This run uses the ASAP7 PDK with modified .lib files. The gates' delay, capacitance and power values were changed, so the results differ from those of the original ASAP7. The other PDK files (.lef, .gds, wire RC) are unchanged.

==> src/rtl/sr_pkg.sv <==
// Shared types and defaults for the s/r command conditioner.
package sr_pkg;

   // Per-channel debounce FSM states.
   typedef enum logic [1:0] {
      STABLE_LO = 2'd0,
      CHK_HI    = 2'd1,
      STABLE_HI = 2'd2,
      CHK_LO    = 2'd3
   } deb_state_e;

   localparam int unsigned DEBOUNCE_CYCLES_DEF = 16;
   localparam int unsigned SYNC_STAGES_DEF     = 2;

endpackage

==> src/rtl/sr_cmd_conditioner_if.sv <==
// Command bus: raw set/reset requests in, conditioned s/r pulses and conflict flag out.
interface sr_cmd_conditioner_if;

   logic set_in;
   logic reset_in;
   logic s;
   logic r;
   logic conflict;

   modport master (output set_in, output reset_in, input s, input r, input conflict);
   modport slave  (input set_in, input reset_in, output s, output r, output conflict);

endinterface

==> src/rtl/sr_debounce_chan.sv <==
// One raw input channel: synchroniser, debounce FSM and rising-edge strobe.
module sr_debounce_chan
   import sr_pkg::*;
#(
   parameter int unsigned SYNC_STAGES     = SYNC_STAGES_DEF,
   parameter int unsigned DEBOUNCE_CYCLES = DEBOUNCE_CYCLES_DEF
) (
   input  logic clk,
   input  logic rst,
   input  logic raw,
   output logic rise_strobe
);

   localparam int unsigned   CNT_W    = $clog2(DEBOUNCE_CYCLES);
   localparam logic [CNT_W-1:0] CNT_LAST = CNT_W'(DEBOUNCE_CYCLES - 1);

   logic [SYNC_STAGES-1:0] sync_q, sync_d;
   deb_state_e             state_q, state_d;
   logic [CNT_W-1:0]       cnt_q, cnt_d;
   logic                   rise_q, rise_d;
   logic                   sync;

   assign sync        = sync_q[SYNC_STAGES-1];
   assign rise_strobe = rise_q;

   // Shift the raw level through the synchroniser chain.
   always_comb begin
      sync_d = {sync_q[SYNC_STAGES-2:0], raw};
   end

   // Debounce next-state: a level change must persist DEBOUNCE_CYCLES cycles.
   always_comb begin
      state_d = state_q;
      cnt_d   = cnt_q;
      rise_d  = 1'b0;
      case (state_q)
         STABLE_LO: begin
            if (sync) begin
               state_d = CHK_HI;
               cnt_d   = CNT_W'(1);
            end
         end
         CHK_HI: begin
            if (!sync) begin
               state_d = STABLE_LO;
               cnt_d   = '0;
            end else if (cnt_q == CNT_LAST) begin
               state_d = STABLE_HI;
               cnt_d   = '0;
               rise_d  = 1'b1;
            end else begin
               cnt_d = cnt_q + CNT_W'(1);
            end
         end
         STABLE_HI: begin
            if (!sync) begin
               state_d = CHK_LO;
               cnt_d   = CNT_W'(1);
            end
         end
         CHK_LO: begin
            if (sync) begin
               state_d = STABLE_HI;
               cnt_d   = '0;
            end else if (cnt_q == CNT_LAST) begin
               state_d = STABLE_LO;
               cnt_d   = '0;
            end else begin
               cnt_d = cnt_q + CNT_W'(1);
            end
         end
         default: begin
            state_d = STABLE_LO;
            cnt_d   = '0;
         end
      endcase
   end

   // Channel registers; reset clears everything including a strobe in flight.
   always_ff @(posedge clk) begin
      if (rst) begin
         sync_q  <= '0;
         state_q <= STABLE_LO;
         cnt_q   <= '0;
         rise_q  <= 1'b0;
      end else begin
         sync_q  <= sync_d;
         state_q <= state_d;
         cnt_q   <= cnt_d;
         rise_q  <= rise_d;
      end
   end

endmodule

==> src/rtl/sr_cmd_conditioner.sv <==
// Turns bouncy set/reset requests into clean, mutually exclusive s/r pulses.
module sr_cmd_conditioner
   import sr_pkg::*;
#(
   parameter int unsigned DEBOUNCE_CYCLES = DEBOUNCE_CYCLES_DEF,
   parameter int unsigned SYNC_STAGES     = SYNC_STAGES_DEF
) (
   input  logic                 clk,
   input  logic                 rst,
   sr_cmd_conditioner_if.slave  cmd
);

   logic set_rise;
   logic reset_rise;
   logic s_q, s_d;
   logic r_q, r_d;
   logic conflict_q, conflict_d;

   sr_debounce_chan #(
      .SYNC_STAGES     (SYNC_STAGES),
      .DEBOUNCE_CYCLES (DEBOUNCE_CYCLES)
   ) u_set_chan (
      .clk         (clk),
      .rst         (rst),
      .raw         (cmd.set_in),
      .rise_strobe (set_rise)
   );

   sr_debounce_chan #(
      .SYNC_STAGES     (SYNC_STAGES),
      .DEBOUNCE_CYCLES (DEBOUNCE_CYCLES)
   ) u_reset_chan (
      .clk         (clk),
      .rst         (rst),
      .raw         (cmd.reset_in),
      .rise_strobe (reset_rise)
   );

   // Arbitration: reset wins a same-cycle tie and the set is dropped.
   always_comb begin
      s_d        = set_rise & ~reset_rise;
      r_d        = reset_rise;
      conflict_d = set_rise & reset_rise;
   end

   // Output registers.
   always_ff @(posedge clk) begin
      if (rst) begin
         s_q        <= 1'b0;
         r_q        <= 1'b0;
         conflict_q <= 1'b0;
      end else begin
         s_q        <= s_d;
         r_q        <= r_d;
         conflict_q <= conflict_d;
      end
   end

   assign cmd.s        = s_q;
   assign cmd.r        = r_q;
   assign cmd.conflict = conflict_q;

endmodule

==> src/flat_wrapper.sv <==
// flat-port wrapper written by rule: the top's interface ports become plain ports
module sr_cmd_conditioner_flat import sr_pkg::*;
#(
   parameter int unsigned DEBOUNCE_CYCLES = DEBOUNCE_CYCLES_DEF,
   parameter int unsigned SYNC_STAGES     = SYNC_STAGES_DEF
)
  (clk, rst, cmd_set_in, cmd_reset_in, cmd_s, cmd_r, cmd_conflict);
  sr_cmd_conditioner_if cmd_i ();
  input  logic clk;
  input  logic rst;
  input wire logic [$bits(cmd_i.set_in)-1:0] cmd_set_in;
  input wire logic [$bits(cmd_i.reset_in)-1:0] cmd_reset_in;
  output wire logic [$bits(cmd_i.s)-1:0] cmd_s;
  output wire logic [$bits(cmd_i.r)-1:0] cmd_r;
  output wire logic [$bits(cmd_i.conflict)-1:0] cmd_conflict;
  assign cmd_i.set_in = cmd_set_in;
  assign cmd_i.reset_in = cmd_reset_in;
  assign cmd_s = cmd_i.s;
  assign cmd_r = cmd_i.r;
  assign cmd_conflict = cmd_i.conflict;
  sr_cmd_conditioner #(.DEBOUNCE_CYCLES(DEBOUNCE_CYCLES), .SYNC_STAGES(SYNC_STAGES)) u_core (.clk(clk), .rst(rst), .cmd(cmd_i));
endmodule
==> config.mk <==
export PLATFORM = asap7
export DESIGN_NAME = sr_cmd_conditioner_flat
export DESIGN_NICKNAME = d
export VERILOG_FILES = /design/src/rtl/sr_pkg.sv /design/src/rtl/sr_cmd_conditioner_if.sv /design/src/rtl/sr_debounce_chan.sv /design/src/rtl/sr_cmd_conditioner.sv /design/src/flat_wrapper.sv
export SDC_FILE = /design/constraint.sdc
export NUM_CORES = 1
export LEC_CHECK = 0
export ABC_AREA = 1
export BUFFER_PORTS_ARGS = -buffer_cell BUFx2_ASAP7_75t_R
export CAP_MARGIN = 0
export CORE_MARGIN = 1.5
export CORE_UTILIZATION = 58
export CORNER = TC
export CTS_BUF_LIST = BUFx16f_ASAP7_75t_R
export CTS_CLUSTER_DIAMETER = 40
export DETAILED_ROUTE_END_ITERATION = 8
export PLACE_DENSITY = 0.77
export REMOVE_ABC_BUFFERS = 1
export SYNTH_ARGS = -nofsm -noshare
export SYNTH_HDL_FRONTEND = slang
export SYNTH_SLANG_ARGS = --single-unit
export TC_NLDM_LIB_FILES = /design/modified/asap7sc7p5t_AO_RVT_TT_nldm_211120.lib /design/modified/asap7sc7p5t_INVBUF_RVT_TT_nldm_220122.lib /design/modified/asap7sc7p5t_OA_RVT_TT_nldm_211120.lib /design/modified/asap7sc7p5t_SIMPLE_RVT_TT_nldm_211120.lib /design/modified/asap7sc7p5t_SEQ_RVT_TT_nldm_220123.lib
==> constraint.sdc <==
# times in ps, capacitances in fF
create_clock -name clk -period 120 [get_ports clk]
set_clock_uncertainty 10 [all_clocks]
set_input_delay 18 -clock clk [delete_from_list [all_inputs] [get_ports clk]]
set_output_delay 18 -clock clk [all_outputs]
set_load 5 [all_outputs]
==> asap7_excerpts/config.mk <==
# Some lines of asap7/config.mk
# The design's config.mk overrides what is set with ?=.
export DONT_USE_CELLS          = *x1p*_ASAP7* *xp*_ASAP7*
export DONT_USE_CELLS          += SDF* ICG*
export PLACE_DENSITY ?= 0.60
export MIN_ROUTING_LAYER       ?= M2
export MIN_CLK_ROUTING_LAYER   ?= M4
export MAX_ROUTING_LAYER       ?= M7
==> asap7_excerpts/tech.lef <==
# Some lines of asap7/lef/asap7_tech_1x_201209.lef
LAYER M1
  TYPE ROUTING ;
  DIRECTION VERTICAL ;
  PITCH 0.036 ;
  WIDTH 0.018 ;
END M1
LAYER M2
  TYPE ROUTING ;
  DIRECTION HORIZONTAL ;
  WIDTH 0.018 ;
  PITCH 0.045 0.036 ;
END M2
LAYER M3
  TYPE ROUTING ;
  DIRECTION VERTICAL ;
  PITCH 0.036 ;
  WIDTH 0.018 ;
END M3
LAYER M4
  TYPE ROUTING ;
  DIRECTION HORIZONTAL ;
  PITCH 0.048 ;
  WIDTH 0.024 ;
END M4
LAYER M5
  TYPE ROUTING ;
  DIRECTION VERTICAL ;
  PITCH 0.048 ;
  WIDTH 0.024 ;
END M5
LAYER M6
  TYPE ROUTING ;
  DIRECTION HORIZONTAL ;
  PITCH 0.064 ;
  WIDTH 0.032 ;
END M6
LAYER M7
  TYPE ROUTING ;
  DIRECTION VERTICAL ;
  PITCH 0.064 ;
  WIDTH 0.032 ;
  TYPE ROUTING ;
  DIRECTION VERTICAL ;
END M7
# Some lines of asap7/lef/asap7sc7p5t_28_R_1x_220121a.lef
SITE asap7sc7p5t
  CLASS CORE ;
  SIZE 0.054 BY 0.270 ;
END asap7sc7p5t
==> asap7_excerpts/setRC.tcl <==
# Some lines of asap7/setRC.tcl
# kohm/um and fF/um, for estimates until the routed wires are extracted.
set_layer_rc -layer M2 -resistance 4.62311E-02 -capacitance 1.84542E-01
set_layer_rc -layer M3 -resistance 3.63251E-02 -capacitance 1.53955E-01
set_layer_rc -layer M4 -resistance 2.03083E-02 -capacitance 1.89434E-01
set_layer_rc -layer M5 -resistance 1.93005E-02 -capacitance 1.71593E-01
set_layer_rc -layer M6 -resistance 1.18619E-02 -capacitance 1.76146E-01
set_layer_rc -layer M7 -resistance 1.25311E-02 -capacitance 1.47030E-01
set_wire_rc -signal -resistance 3.23151E-02 -capacitance 1.73323E-01
set_wire_rc -clock -resistance 5.13971E-02 -capacitance 1.44549E-01
==> asap7_excerpts/modified/cells.lib <==
/* Modified .lib (not the original ASAP7 values) */
/* Excerpt of the modified library that the flow read. It holds, for a selection of cell families,
   the type with the most total area after synthesis of run 1. It also covers part of the worst
   setup path after synthesis of run 1. Some of that path's arcs have their delay table, with only
   the index points near the path's slews and loads. The other tables are samples, cut to their
   first index points. Units and nominal conditions, the same in each file, are given once. Other
   cells, attributes and tables are omitted. */
/* /design/modified/asap7sc7p5t_AO_RVT_TT_nldm_211120.lib (modified) */
library (asap7sc7p5t_AO_RVT_TT_nldm_211120) {
  delay_model : table_lookup;
  capacitive_load_unit (1,ff);
  leakage_power_unit : "1pW";
  time_unit : "1ps";
  voltage_unit : "1V";
  nom_voltage : 0.7;
  lu_table_template (delay_template_7x7_x1) {
    variable_1 : input_net_transition;
    variable_2 : total_output_net_capacitance;
  }
  cell (AO31x2_ASAP7_75t_R) {
    area : 0.23328;
    leakage_power () {
      value : 164.766;
    }
    pin (Y) {
      direction : output;
      function : "(A1 * A2 * A3) + (B)";
      max_capacitance : 92.16;
      timing () {
        related_pin : "A1";
        timing_sense : positive_unate;
        timing_type : combinational;
        cell_rise (delay_template_7x7_x1) {
          index_1 ("5, 10, 20");
          index_2 ("1.44, 2.88, 5.76");
          values ( \
            "14.4029, 16.9728, 21.4255", \
            "15.3457, 17.9103, 22.3629", \
            "17.444, 20.0059, 24.4523" \
          );
        }
      }
    }
    pin (A1) {
      direction : input;
      capacitance : 1.34015;
      rise_capacitance : 1.32553;
      fall_capacitance : 1.34015;
    }
    pin (A2) {
      direction : input;
      capacitance : 1.24744;
      rise_capacitance : 1.24744;
      fall_capacitance : 1.24508;
    }
    pin (A3) {
      direction : input;
      capacitance : 1.23499;
      rise_capacitance : 1.23499;
      fall_capacitance : 1.23155;
    }
    pin (B) {
      direction : input;
      capacitance : 1.10325;
      rise_capacitance : 1.10325;
      fall_capacitance : 1.10176;
    }
  }
}
/* /design/modified/asap7sc7p5t_INVBUF_RVT_TT_nldm_220122.lib (modified) */
library (asap7sc7p5t_INVBUF_RVT_TT_nldm_211120) {
  lu_table_template (delay_template_7x7_x1) {
    variable_1 : input_net_transition;
    variable_2 : total_output_net_capacitance;
  }
  power_lut_template (power_template_7x7_x1) {
    variable_1 : input_transition_time;
    variable_2 : total_output_net_capacitance;
  }
  cell (BUFx6f_ASAP7_75t_R) {
    area : 0.1458;
    leakage_power () {
      value : 315.139;
    }
    pin (Y) {
      direction : output;
      function : "A";
      max_capacitance : 184.32;
      timing () {
        related_pin : "A";
        timing_sense : positive_unate;
        timing_type : combinational;
        cell_rise (delay_template_7x7_x1) {
          index_1 ("5, 10, 20");
          index_2 ("2.88, 5.76, 11.52");
          values ( \
            "9.10712, 10.6084, 13.245", \
            "10.1803, 11.6786, 14.3189", \
            "12.2298, 13.722, 16.3513" \
          );
        }
      }
    }
    pin (A) {
      direction : input;
      capacitance : 1.08258;
      rise_capacitance : 1.08152;
      fall_capacitance : 1.08258;
    }
  }
  cell (INVx1_ASAP7_75t_R) {
    area : 0.04374;
    leakage_power () {
      value : 60.879;
    }
    pin (Y) {
      direction : output;
      function : "!A";
      max_capacitance : 46.08;
      timing () {
        related_pin : "A";
        timing_sense : negative_unate;
        timing_type : combinational;
        cell_rise (delay_template_7x7_x1) {
          index_1 ("5, 10, 20");
          index_2 ("0.72, 1.44");
          values ( \
            "4.835, 6.88887", \
            "6.08955, 8.13113", \
            "8.11524, 10.688" \
          );
        }
      }
      internal_power () {
        related_pin : "A";
        rise_power (power_template_7x7_x1) {
          index_1 ("5, 10, 20");
          index_2 ("0.72, 1.44, 2.88");
          values ( \
            "0.0717298, 0.0736066, 0.0748745", \
            "0.0685798, 0.0703504, 0.0708926", \
            "0.0674753, 0.0685946, 0.0708195" \
          );
        }
      }
    }
    pin (A) {
      direction : input;
      capacitance : 0.632327;
      rise_capacitance : 0.632327;
      fall_capacitance : 0.63204;
    }
  }
}
/* /design/modified/asap7sc7p5t_OA_RVT_TT_nldm_211120.lib (modified) */
library (asap7sc7p5t_OA_RVT_TT_nldm_211120) {
  lu_table_template (delay_template_7x7_x1) {
    variable_1 : input_net_transition;
    variable_2 : total_output_net_capacitance;
  }
  cell (OA21x2_ASAP7_75t_R) {
    area : 0.10206;
    leakage_power () {
      value : 145.814;
    }
    pin (Y) {
      direction : output;
      function : "(A1 * B) + (A2 * B)";
      max_capacitance : 92.16;
      timing () {
        related_pin : "A1";
        timing_sense : positive_unate;
        timing_type : combinational;
        cell_rise (delay_template_7x7_x1) {
          index_1 ("5, 10, 20");
          index_2 ("1.44, 2.88, 5.76");
          values ( \
            "19.9832, 23.4771, 29.5413", \
            "21.424, 24.9156, 30.9723", \
            "24.5602, 27.9987, 34.066" \
          );
        }
      }
    }
    pin (A1) {
      direction : input;
      capacitance : 0.676714;
      rise_capacitance : 0.667517;
      fall_capacitance : 0.676714;
    }
    pin (A2) {
      direction : input;
      capacitance : 0.713567;
      rise_capacitance : 0.712387;
      fall_capacitance : 0.713567;
    }
    pin (B) {
      direction : input;
      capacitance : 0.698638;
      rise_capacitance : 0.698638;
      fall_capacitance : 0.689435;
    }
  }
}
/* /design/modified/asap7sc7p5t_SIMPLE_RVT_TT_nldm_211120.lib (modified) */
library (asap7sc7p5t_SIMPLE_RVT_TT_nldm_211120) {
  lu_table_template (delay_template_7x7_x1) {
    variable_1 : input_net_transition;
    variable_2 : total_output_net_capacitance;
  }
  power_lut_template (power_template_7x7_x1) {
    variable_1 : input_transition_time;
    variable_2 : total_output_net_capacitance;
  }
  cell (AND3x4_ASAP7_75t_R) {
    area : 0.20412;
    leakage_power () {
      value : 389.495;
    }
    pin (Y) {
      direction : output;
      function : "(A * B * C)";
      max_capacitance : 184.32;
      timing () {
        related_pin : "A";
        timing_sense : positive_unate;
        timing_type : combinational;
        cell_rise (delay_template_7x7_x1) {
          index_1 ("5, 10, 20");
          index_2 ("2.88, 5.76, 11.52");
          values ( \
            "23.2737, 27.1623, 33.627", \
            "24.6523, 28.3946, 34.849", \
            "27.3131, 31.1809, 37.6259" \
          );
        }
      }
    }
    pin (A) {
      direction : input;
      capacitance : 0.815827;
      rise_capacitance : 0.814666;
      fall_capacitance : 0.815827;
    }
    pin (B) {
      direction : input;
      capacitance : 0.781331;
      rise_capacitance : 0.781331;
      fall_capacitance : 0.751425;
    }
    pin (C) {
      direction : input;
      capacitance : 0.807529;
      rise_capacitance : 0.807529;
      fall_capacitance : 0.776754;
    }
  }
  cell (NAND2x1_ASAP7_75t_R) {
    area : 0.08748;
    leakage_power () {
      value : 99.4467;
    }
    pin (Y) {
      direction : output;
      function : "(!A) + (!B)";
      max_capacitance : 46.08;
      timing () {
        related_pin : "B";
        timing_sense : negative_unate;
        timing_type : combinational;
        cell_fall (delay_template_7x7_x1) {
          index_1 ("5, 10, 20, 40");
          index_2 ("1.44, 2.88, 5.76");
          values ( \
            "7.18761, 10.6416, 17.4844", \
            "8.52783, 11.964, 18.8405", \
            "10.8803, 14.7289, 21.568", \
            "14.0263, 19.2287, 27.1864" \
          );
        }
      }
    }
    pin (A) {
      direction : input;
      capacitance : 0.940674;
      rise_capacitance : 0.940674;
      fall_capacitance : 0.906272;
    }
    pin (B) {
      direction : input;
      capacitance : 0.940814;
      rise_capacitance : 0.939401;
      fall_capacitance : 0.940814;
    }
  }
  cell (NOR2x1_ASAP7_75t_R) {
    area : 0.08748;
    pin (Y) {
      direction : output;
      function : "(!A * !B)";
      max_capacitance : 46.08;
      timing () {
        related_pin : "B";
        timing_sense : negative_unate;
        timing_type : combinational;
        cell_rise (delay_template_7x7_x1) {
          index_1 ("10, 20, 40");
          index_2 ("0.72, 1.44, 2.88, 5.76");
          values ( \
            "6.21661, 8.14682, 11.7583, 18.949", \
            "7.85786, 10.1281, 13.8387, 21.0539", \
            "10.0324, 13.0649, 17.8308, 25.2463" \
          );
        }
      }
    }
    pin (A) {
      direction : input;
      capacitance : 0.841142;
      rise_capacitance : 0.809544;
      fall_capacitance : 0.841142;
    }
    pin (B) {
      direction : input;
      capacitance : 0.854431;
      rise_capacitance : 0.854431;
      fall_capacitance : 0.852356;
    }
  }
  cell (NOR2x2_ASAP7_75t_R) {
    area : 0.1458;
    leakage_power () {
      value : 231.418;
    }
    pin (Y) {
      direction : output;
      function : "(!A * !B)";
      max_capacitance : 92.16;
      timing () {
        related_pin : "B";
        timing_sense : negative_unate;
        timing_type : combinational;
        cell_rise (delay_template_7x7_x1) {
          index_1 ("20, 40, 80");
          index_2 ("1.44, 2.88, 5.76");
          values ( \
            "7.95405, 10.2464, 13.9441", \
            "10.1265, 13.1172, 17.8874", \
            "12.8713, 16.9801, 23.468" \
          );
        }
      }
      internal_power () {
        related_pin : "B";
        rise_power (power_template_7x7_x1) {
          index_1 ("5, 10");
          index_2 ("1.44, 2.88");
          values ( \
            "0.345127, 0.349711", \
            "0.336906, 0.345002" \
          );
        }
      }
    }
    pin (A) {
      direction : input;
      capacitance : 1.62186;
      rise_capacitance : 1.56462;
      fall_capacitance : 1.62186;
    }
    pin (B) {
      direction : input;
      capacitance : 1.7227;
      rise_capacitance : 1.7227;
      fall_capacitance : 1.71656;
    }
  }
  cell (XOR2x1_ASAP7_75t_R) {
    area : 0.17496;
    leakage_power () {
      value : 227.43;
    }
    pin (Y) {
      direction : output;
      function : "(A * !B) + (!A * B)";
      max_capacitance : 46.08;
      timing () {
        related_pin : "A";
        timing_sense : positive_unate;
        timing_type : combinational;
        when : "!B";
        cell_rise (delay_template_7x7_x1) {
          index_1 ("5, 10");
          index_2 ("0.72, 1.44");
          values ( \
            "13.4078, 15.867", \
            "14.7415, 17.1525" \
          );
        }
      }
    }
    pin (A) {
      direction : input;
      capacitance : 1.73166;
      rise_capacitance : 1.73166;
      fall_capacitance : 1.71317;
    }
    pin (B) {
      direction : input;
      capacitance : 1.73574;
      rise_capacitance : 1.73574;
      fall_capacitance : 1.68811;
    }
  }
}
/* /design/modified/asap7sc7p5t_SEQ_RVT_TT_nldm_220123.lib (modified) */
library (asap7sc7p5t_SEQ_RVT_TT_nldm_220123) {
  lu_table_template (delay_template_7x7) {
    variable_1 : input_net_transition;
    variable_2 : total_output_net_capacitance;
  }
  power_lut_template (passive_power_template_7x1) {
    variable_1 : input_transition_time;
  }
  cell (DFFHQNx1_ASAP7_75t_R) {
    area : 0.2916;
    leakage_power () {
      value : 202.169;
    }
    pin (QN) {
      direction : output;
      function : "IQN";
      max_capacitance : 46.08;
      timing () {
        related_pin : "CLK";
        timing_sense : non_unate;
        timing_type : rising_edge;
        cell_fall (delay_template_7x7) {
          index_1 ("5, 10, 20");
          index_2 ("2.88, 5.76");
          values ( \
            "30.0619, 36.3993", \
            "30.9484, 37.286", \
            "32.6167, 38.9559" \
          );
        }
      }
    }
    pin (CLK) {
      direction : input;
      capacitance : 0.479483;
      rise_capacitance : 0.479212;
      fall_capacitance : 0.479483;
      internal_power () {
        when : "(!D * !QN)";
        fall_power (passive_power_template_7x1) {
          index_1 ("5, 10, 20");
          values ( \
            "0.539407, 0.536181, 0.530636" \
          );
        }
      }
    }
    pin (D) {
      direction : input;
      capacitance : 0.56441;
      rise_capacitance : 0.56441;
      fall_capacitance : 0.561263;
    }
    ff (IQN,IQNN) {
      clocked_on : "CLK";
      next_state : "!D";
    }
  }
}
# results with the modified .lib
### The excerpt's cells in the synthesized netlist of run 1

Cells by type:

| library cell | number | area (um^2) |
|---|---|---|
| DFFHQNx1 | 21 | 6.124 |
| NOR2x2 | 17 | 2.479 |
| NOR2x1 | 22 | 1.925 |
| INVx1 | 17 | 0.744 |
| OA21x2 | 5 | 0.510 |
| AO31x2 | 2 | 0.467 |
| AND3x4 | 2 | 0.408 |
| NAND2x1 | 3 | 0.262 |
| XOR2x1 | 1 | 0.175 |
| BUFx6f | 1 | 0.146 |
| types not in the excerpt (10) | 29 | 3.120 |
| total | 120 | 16.359 |

### Slew, load and delay along the worst setup path after synthesis of run 1

Ideal clock, no wire load.

| start of the path | value |
|---|---|
| kind | register to register |
| clock arrival at the launching flip-flop | 0.0 ps |

Arcs:

| library cell | timing arc | transitions | slew at the input (ps) | load capacitance (fF) | cell delay (ps) |
|---|---|---|---|---|---|
| DFFHQNx1 | CLK->QN | rise->fall | 0.0 | 4.38 | 32.5 |
| NOR2x2 | B->Y | fall->rise | 22.7 | 4.07 | 12.2 |
| NAND2x1 | B->Y | rise->fall | 16.0 | 1.96 | 11.3 |
| NOR2x1 | B->Y | fall->rise | 14.2 | 1.67 | 9.6 |
| AND3x4 | A->Y | rise->rise | 12.8 | 0.56 | 22.4 |

| end of the path | value |
|---|---|
| data arrival time | 87.9 ps |
| data required time | 101.1 ps |
| path slack | 13.2 ps |

# results with the modified .lib
==> results of run 1 <==
## worst paths after layout
check / start / to / cells past startpoint
worst min register to register: u_core.u_set_chan.sync_q[0] / u_core.u_set_chan.sync_q[1] / 1
worst min-delay path: cmd_set_in / u_core.u_set_chan.sync_q[0] / 2
worst max register to register: u_core.u_set_chan.state_q[1] / u_core.u_set_chan.cnt_q[2] / 7
worst max-delay path: u_core.u_set_chan.state_q[1] / u_core.u_set_chan.cnt_q[2] / 7
## flip-flops by register name (all words and copies together), names as in the netlist
signal and count:
u_core.cmd.conflict 1, u_core.cmd.r 1, u_core.cmd.s 1, u_core.u_reset_chan.cnt_q 4
u_core.u_reset_chan.rise_strobe 1, u_core.u_reset_chan.state_q 2, u_core.u_reset_chan.sync_q 2, u_core.u_set_chan.cnt_q 4
u_core.u_set_chan.rise_strobe 1, u_core.u_set_chan.state_q 2, u_core.u_set_chan.sync_q 2
## cells by family after synthesis
| family | count (synthesis) |
|---|---|
| AND/OR/NAND/NOR | 57 |
| XOR/XNOR | 1 |
| buffers and inverters | 29 |
| AO/OA/AOI/OAI | 12 |
| flip-flops | 21 |
## cell type report
| cell class | count | area, µm² | share of cell area [%] |
|---|---|---|---|
| Inverter | 27 | 1.33 | 6.97 |
| Timing Repair Buffer | 10 | 0.787 | 4.14 |
| Tap cell | 38 | 1.11 | 5.82 |
| Clock buffer | 3 | 0.962 | 5.06 |
| Multi-Input combinational cell | 70 | 8.68 | 45.6 |
| Clock inverter | 1 | 0.0437 | 0.230 |
| Sequential cell | 21 | 6.12 | 32.2 |
## layer usage
layer  vias to the layer above  track usage, %  part of all wire [%]
M1                         379               -                     -
M2                         415            9.33                    44
M3                          22            9.24                    49
M4                           6            1.62                   4.7
M5                           0            1.28                   1.4
M6                           0               0                     0
M7                           -               0                     0
## stage by stage
| stage | cell area [µm²] | hold WS, ps | worst slack [ps] |
|---|---|---|---|
| floorplan | 16.1 | 6.16 | 12.0 |
| global placement | 18.0 | 13.8 | 10.4 |
| detailed placement | 18.0 | 14.5 | 8.23 |
| CTS | 19.0 | 5.92 | 7.40 |
| global route | 19.0 | 6.09 | 2.23 |
| finish | 19.0 | 6.04 | 7.28 |
## synthesized netlist by cell type
cell type / count
XOR2x1: 1
AOI211x1: 1
INVx1: 17
AND3x4: 2
AND2x2: 2
DFFHQNx1: 21
NOR2x1: 22
NAND2x2: 1
NAND2x1: 3
BUFx6f: 1
NOR2x2: 17
AOI21x1: 3
AND2x4: 1
AO21x1: 1
NOR3x1: 8
AO31x2: 2
BUFx3: 1
INVx2: 10
OA21x2: 5
AND3x1: 1
## power groups by stage
stage          Combinational, mW  Clock, mW  Sequential, mW
6_report                  0.0272      0.207           0.206
5_1_grt                   0.0285      0.213           0.206
4_1_cts                   0.0274      0.208           0.206
3_5_place_dp              0.0271          0           0.209
2_1_floorplan             0.0186          0           0.209
3_3_place_gp              0.0268          0           0.208
==> impl_results.md, run 1 <==
* Inserted Diodes at 0
* Main combinational cell family by area after synthesis: simple AND/OR/NAND/NOR gates
* Worst setup EP type: flop
* Fill count at 147
* Ratio of cells with drive above 1 in the final layout at 40.2%
* M4 wire len at 10 µm
* Slowest stage delay, CP at 34 ps
* Area growth syn-to-layout at 16.3%
* Die X at 8.31 µm
* Core Footprint at 27.1 µm²
* # IOs at 7
* Worst path bufs/invs at 2
* Cells after synthesis at 120
* Complex-gate fraction of the synthesized area at 9.71%
* Final Cycle Share at 93.9%
* Yosys reg bits at 21
* M2 wire length at 95 µm
* Max-cap violations at 0
* Cell family with most CP delay: simple AND/OR/NAND/NOR gates
* GPL Wtd Cong at 0.467
* Overall routing resource usage at 4.43%
* Total Nets Final at 137
* Outcome: completed
* Yosys cell types at 20
* Combinational Power Share at 6.2%
* Postcts setup bufs at 0
* PD cells at 23100 nW/µm²
* Largest net degree at the start of global routing at 12
* Sw frac at 22.0%
* Post-synthesis simple-gate area fraction at 42.2%
* Clock Tree Root: BUFx16f
* Initial drt markers at 11
* CP Cell Sequence: INVx2, NOR2x2, NOR3x1, INVx2, NOR2x1, NOR2x1, NOR2x2
* Reg power frac at 46.8%
* CTS Buf Count at 3
* Critical path class: flop to flop
* Reg2reg setup slack at 7 ps
* Clock buffer depth at 2
* Clk network pwr share at 47.1%
* Vias in the first global route at 929
* Detailed placement HPWL at 167 µm
* Syn Area/Cell at 0.136 µm²
* F_max at 8.87 GHz
* First-pass GRT wire length at 385 µm
* Most common cell after layout, fill and taps aside: NOR2x1
* Mapped Area at 16.4 µm²
* Sw Pwr at 96.8 µW
* Max Slew Vio Count at 0
* Commonest non-fill, non-tap cells in the layout: 22 x NOR2x1, 21 x DFFHQNx1, 18 x INVx1
* DR vias at 822
* # DRC at 0
* Post-synthesis adder-cell area fraction at 0%
* Actual slew at the worst max-slew pin at 29.3 ps
* Clock period minus worst slack at 113 ps
* Wire length per cell at 1.26 µm
* Starting Density at 60.3%
* Die area at 69.1 µm²
* Via/cell ratio at 4.84
* Area leader, netlist: DFFHQNx1
* Clk pin slew, worst setup/hold paths at 7 ps
* Final WL at 215 µm
* Cells taking the most area after synthesis: DFFHQNx1 37%, NOR2x2 15%, NOR2x1 12%, NOR3x1 7.8%, INVx1 4.5%
* Tot Pwr at 440 µW
* Sequential element share of the synthesized area at 37.4%
* Final setup violating endpoints at 0
* Pleak at 16.9 nW
* Worst setup SP type: flop
* Worst VDD drop at 13.4 mV
* TNS Setup at 0 ps
* Rel. slew slack at 90.9%
* CP Max Fanout at 3
* # resized after CTS at 0
* Internal at 343 µW
* Fin util at 70.1%
* Post-synthesis xor/xnor area fraction at 1.07%
* CTS hold repair buffers at 0
* Post-synth top area share at 37.4%
* DRT Pass-1 Iters at 2
* Total congestion overflow at 0
* Non-filler cells, final at 170
* Dpl cells at 166
* CTS tree: done
* Worst path required time at 126 ps
* Skew-Pair Late Insertion Delay at 22 ps
* Worst min path class: primary input to flop
* H-tree depth at 1
* Critical path's slowest cell: DFFHQNx1
* Row count at 19
* IO Port Bufs at 6
* M3 routed WL at 105 µm
* Synth Warn # at 1
* Final Hold Fails at 0
* Data arrival, critical path at 119 ps
* ANT nets after route at 0
* TritonCTS Sinks at 21
* RSZ-0062 raised after global routing: no
* Die extent in y at 8.31 µm
Note: power is estimated with default switching activity, not from simulation.
==> run 2: changes to the inputs <==
Settings changed: CORE_UTILIZATION 58 to 45, PLACE_DENSITY 0.77 to 0.63.
# results with the modified .lib
==> impl_results.md, run 2 (synthesis gave the netlist of run 1 again) <==
* Outcome: completed
* Max-cap violations at 0 (unchanged)
* Clock period minus worst slack at 112 ps (-0.507 ps)
* Non-filler cells, final at 174 (+2.4%)
* Actual slew at the worst max-slew pin at 29.1 ps (-0.146 ps)
* Wire length per cell at 1.14 µm (-9.6%)
* RSZ-0062 raised after global routing: no
* First-pass GRT wire length at 353 µm (-8.3%)
* Max Slew Vio Count at 0 (unchanged)
* Final Hold Fails at 0 (unchanged)
* Storage element area at 6.12 µm² (unchanged)
* CP Cell Sequence: INVx2, NOR2x2, NOR3x1, INVx2, NOR2x1, NOR2x1, NOR2x2
* Postcts setup bufs at 0 (unchanged)
* Worst setup EP type: flop
* Via/cell ratio at 4.95 (+2.5%)
* ANT nets after route at 0 (unchanged)
* Min-delay src: cmd_reset_in
* Ratio of cells with drive above 1 in the final layout at 40.9% (+0.76 points)
* Starting Density at 48.1% (-12 points)
* Clk pin slew, worst setup/hold paths at 7 ps (about the same)
* Register-to-Register Path Depth at 7 (unchanged)
* CTS tree: done
* Most common cell after layout, fill and taps aside: NOR2x1
* Pleak at 17.0 nW (+0.18%)
* Die area at 81.5 µm² (+18%)
* CP Max Fanout at 3 (unchanged)
* Commonest non-fill, non-tap cells in the layout: 22 x NOR2x1, 21 x DFFHQNx1, 17 x INVx1, 17 x NOR2x2, 11 x INVx2
* GPL Wtd Cong at 0.466 (-0.34%)
* Worst setup SP type: flop
* Row count at 21 (+2)
* Tot Pwr at 442 µW (+0.42%)
* Clock Tree Root: BUFx16f
* Critical path class: flop to flop
* Worst path required time at 126 ps (about the same)
* Fill count at 175 (+19%)
* Reg power frac at 46.5% (-0.3 points)
* TritonCTS Sinks at 21 (unchanged)
* Final setup violating endpoints at 0 (unchanged)
* F_max at 8.91 GHz (+0.45%)
* CTS Buf Count at 3 (unchanged)
* Reg2reg setup slack at 8 ps (about the same)
* Hold Path End: u_core.u_reset_chan.sync_q[0]
* Detailed placement HPWL at 160 µm (-4.1%)
* Critical path's slowest cell: DFFHQNx1
* Initial drt markers at 2 (-9)
* Largest net degree at the start of global routing at 13 (+1)
* H-tree depth at 1 (unchanged)
* Total congestion overflow at 0 (unchanged)
* # IOs at 7 (unchanged)
* Internal at 344 µW (+0.10%)
* Core Footprint at 34.0 µm² (+25%)
* Clk network pwr share at 47.4% (+0.3 points)
* Total Nets Final at 137 (unchanged)
* Sw frac at 22.2% (+0.25 points)
* Dpl cells at 170 (+2.4%)
* Combinational Power Share at 6.1% (about the same)
* Worst VDD drop at 7.18 mV (-47%)
* IO Port Bufs at 6 (unchanged)
* Skew-Pair Late Insertion Delay at 22 ps (about the same)
* DRT Pass-1 Iters at 2 (unchanged)
* Sw Pwr at 98.3 µW (+1.6%)
* Hold-critical path depth at 2 (unchanged)
* Final Cycle Share at 93.5% (-0.42 points)
* Die extent in y at 9.03 µm (+8.7%)
* DR vias at 862 (+4.9%)
* Area of the multi-input gates at 8.68 µm² (unchanged)
* TNS Setup at 0 ps (unchanged)
* Worst min path class: primary input to flop
* Die X at 9.03 µm (+8.7%)
* RR Startpoint: u_core.u_set_chan.state_q[1]
* Fin worst setup slack at 7.78 ps (+0.507 ps)
* Inserted Diodes at 0 (unchanged)
* Vias in the first global route at 851 (-8.4%)
* Data arrival, critical path at 119 ps (about the same)
* # DRC at 0 (unchanged)
* Clock buffer depth at 2 (unchanged)
* Final WL at 199 µm (-7.4%)
* PD cells at 23100 nW/µm² (-0.26%)
* Reg-to-reg critical path endpoint: u_core.u_set_chan.cnt_q[2]
* Overall routing resource usage at 3.47% (-0.96 points)
* Rel. slew slack at 90.9% (about the same)
* # resized after CTS at 0 (unchanged)
* Area growth syn-to-layout at 17.1%
* Slowest stage delay, CP at 34 ps (about the same)
* Top Registers: u_core.u_reset_chan.cnt_q x4, u_core.u_set_chan.cnt_q x4
* CTS hold repair buffers at 0 (unchanged)
* Post-place setup slack at 8.09 ps (-0.141 ps)
run 2: changes by cell type in the layout (fill, tap and decap cells not counted):
cell	before	now
INVx2	10	11
INVx1	18	17
run 2: per-stage QoR:
step	hold slack, ps	instance area, µm²	util, %
after floorplan	6.16	16.1	-
after global placement	14.1	18.1	53.4
after detailed placement	14.4	18.1	53.4
after CTS	4.94	19.2	56.4
after global routing	4.34	19.2	56.4
final	5.43	19.2	56.4
run 2: layout make-up:
type,instances,area share (%)
Tap cell,42,6.39
Clock inverter,1,0.304
Multi-Input combinational cell,70,45.3
Sequential cell,21,32.0
Clock buffer,3,5.02
Timing Repair Buffer,10,4.11
Inverter,27,6.93
run 2: worst max-delay path by stage:
stage	startpoint	to	slack, ps
floorplan	u_core.u_reset_chan.state_q[0]	u_core.u_reset_chan.rise_strobe	12
global placement	u_core.u_set_chan.state_q[1]	u_core.u_set_chan.cnt_q[2]	10
detailed placement	u_core.u_set_chan.state_q[1]	u_core.u_set_chan.cnt_q[2]	8
CTS	u_core.u_set_chan.state_q[1]	u_core.u_set_chan.cnt_q[2]	8
global route	u_core.u_reset_chan.sync_q[1]	u_core.u_reset_chan.cnt_q[3]	4
finish	u_core.u_set_chan.state_q[1]	u_core.u_set_chan.cnt_q[2]	8
run 2: layer usage:
metal | vias to the layer above | wire [µm] | GRT usage [%]
M3 | 22 | 88 | 6.11
M2 | 459 | 94 | 8.24
M1 | 378 | - | -
M6 | 0 | 0 | 0
M4 | 3 | 12 | 1.65
M5 | 0 | 4 | 1.07
M7 | - | 0 | 0
run 2: critical path: cells and delay by family (launching register included):
kind	cells	cell delay (ps)
buf+inv	2	18
flops	1	34
simple gates	5	43
run 2: power by group through the flow:
stage | sequential (mW) | clock [mW] | combinational [mW]
after floorplan | 0.209 | 0 | 0.0186
after global placement | 0.209 | 0 | 0.0271
after detailed placement | 0.209 | 0 | 0.0272
after CTS | 0.206 | 0.213 | 0.0274
after global routing | 0.206 | 0.219 | 0.0287
final | 0.206 | 0.209 | 0.0270
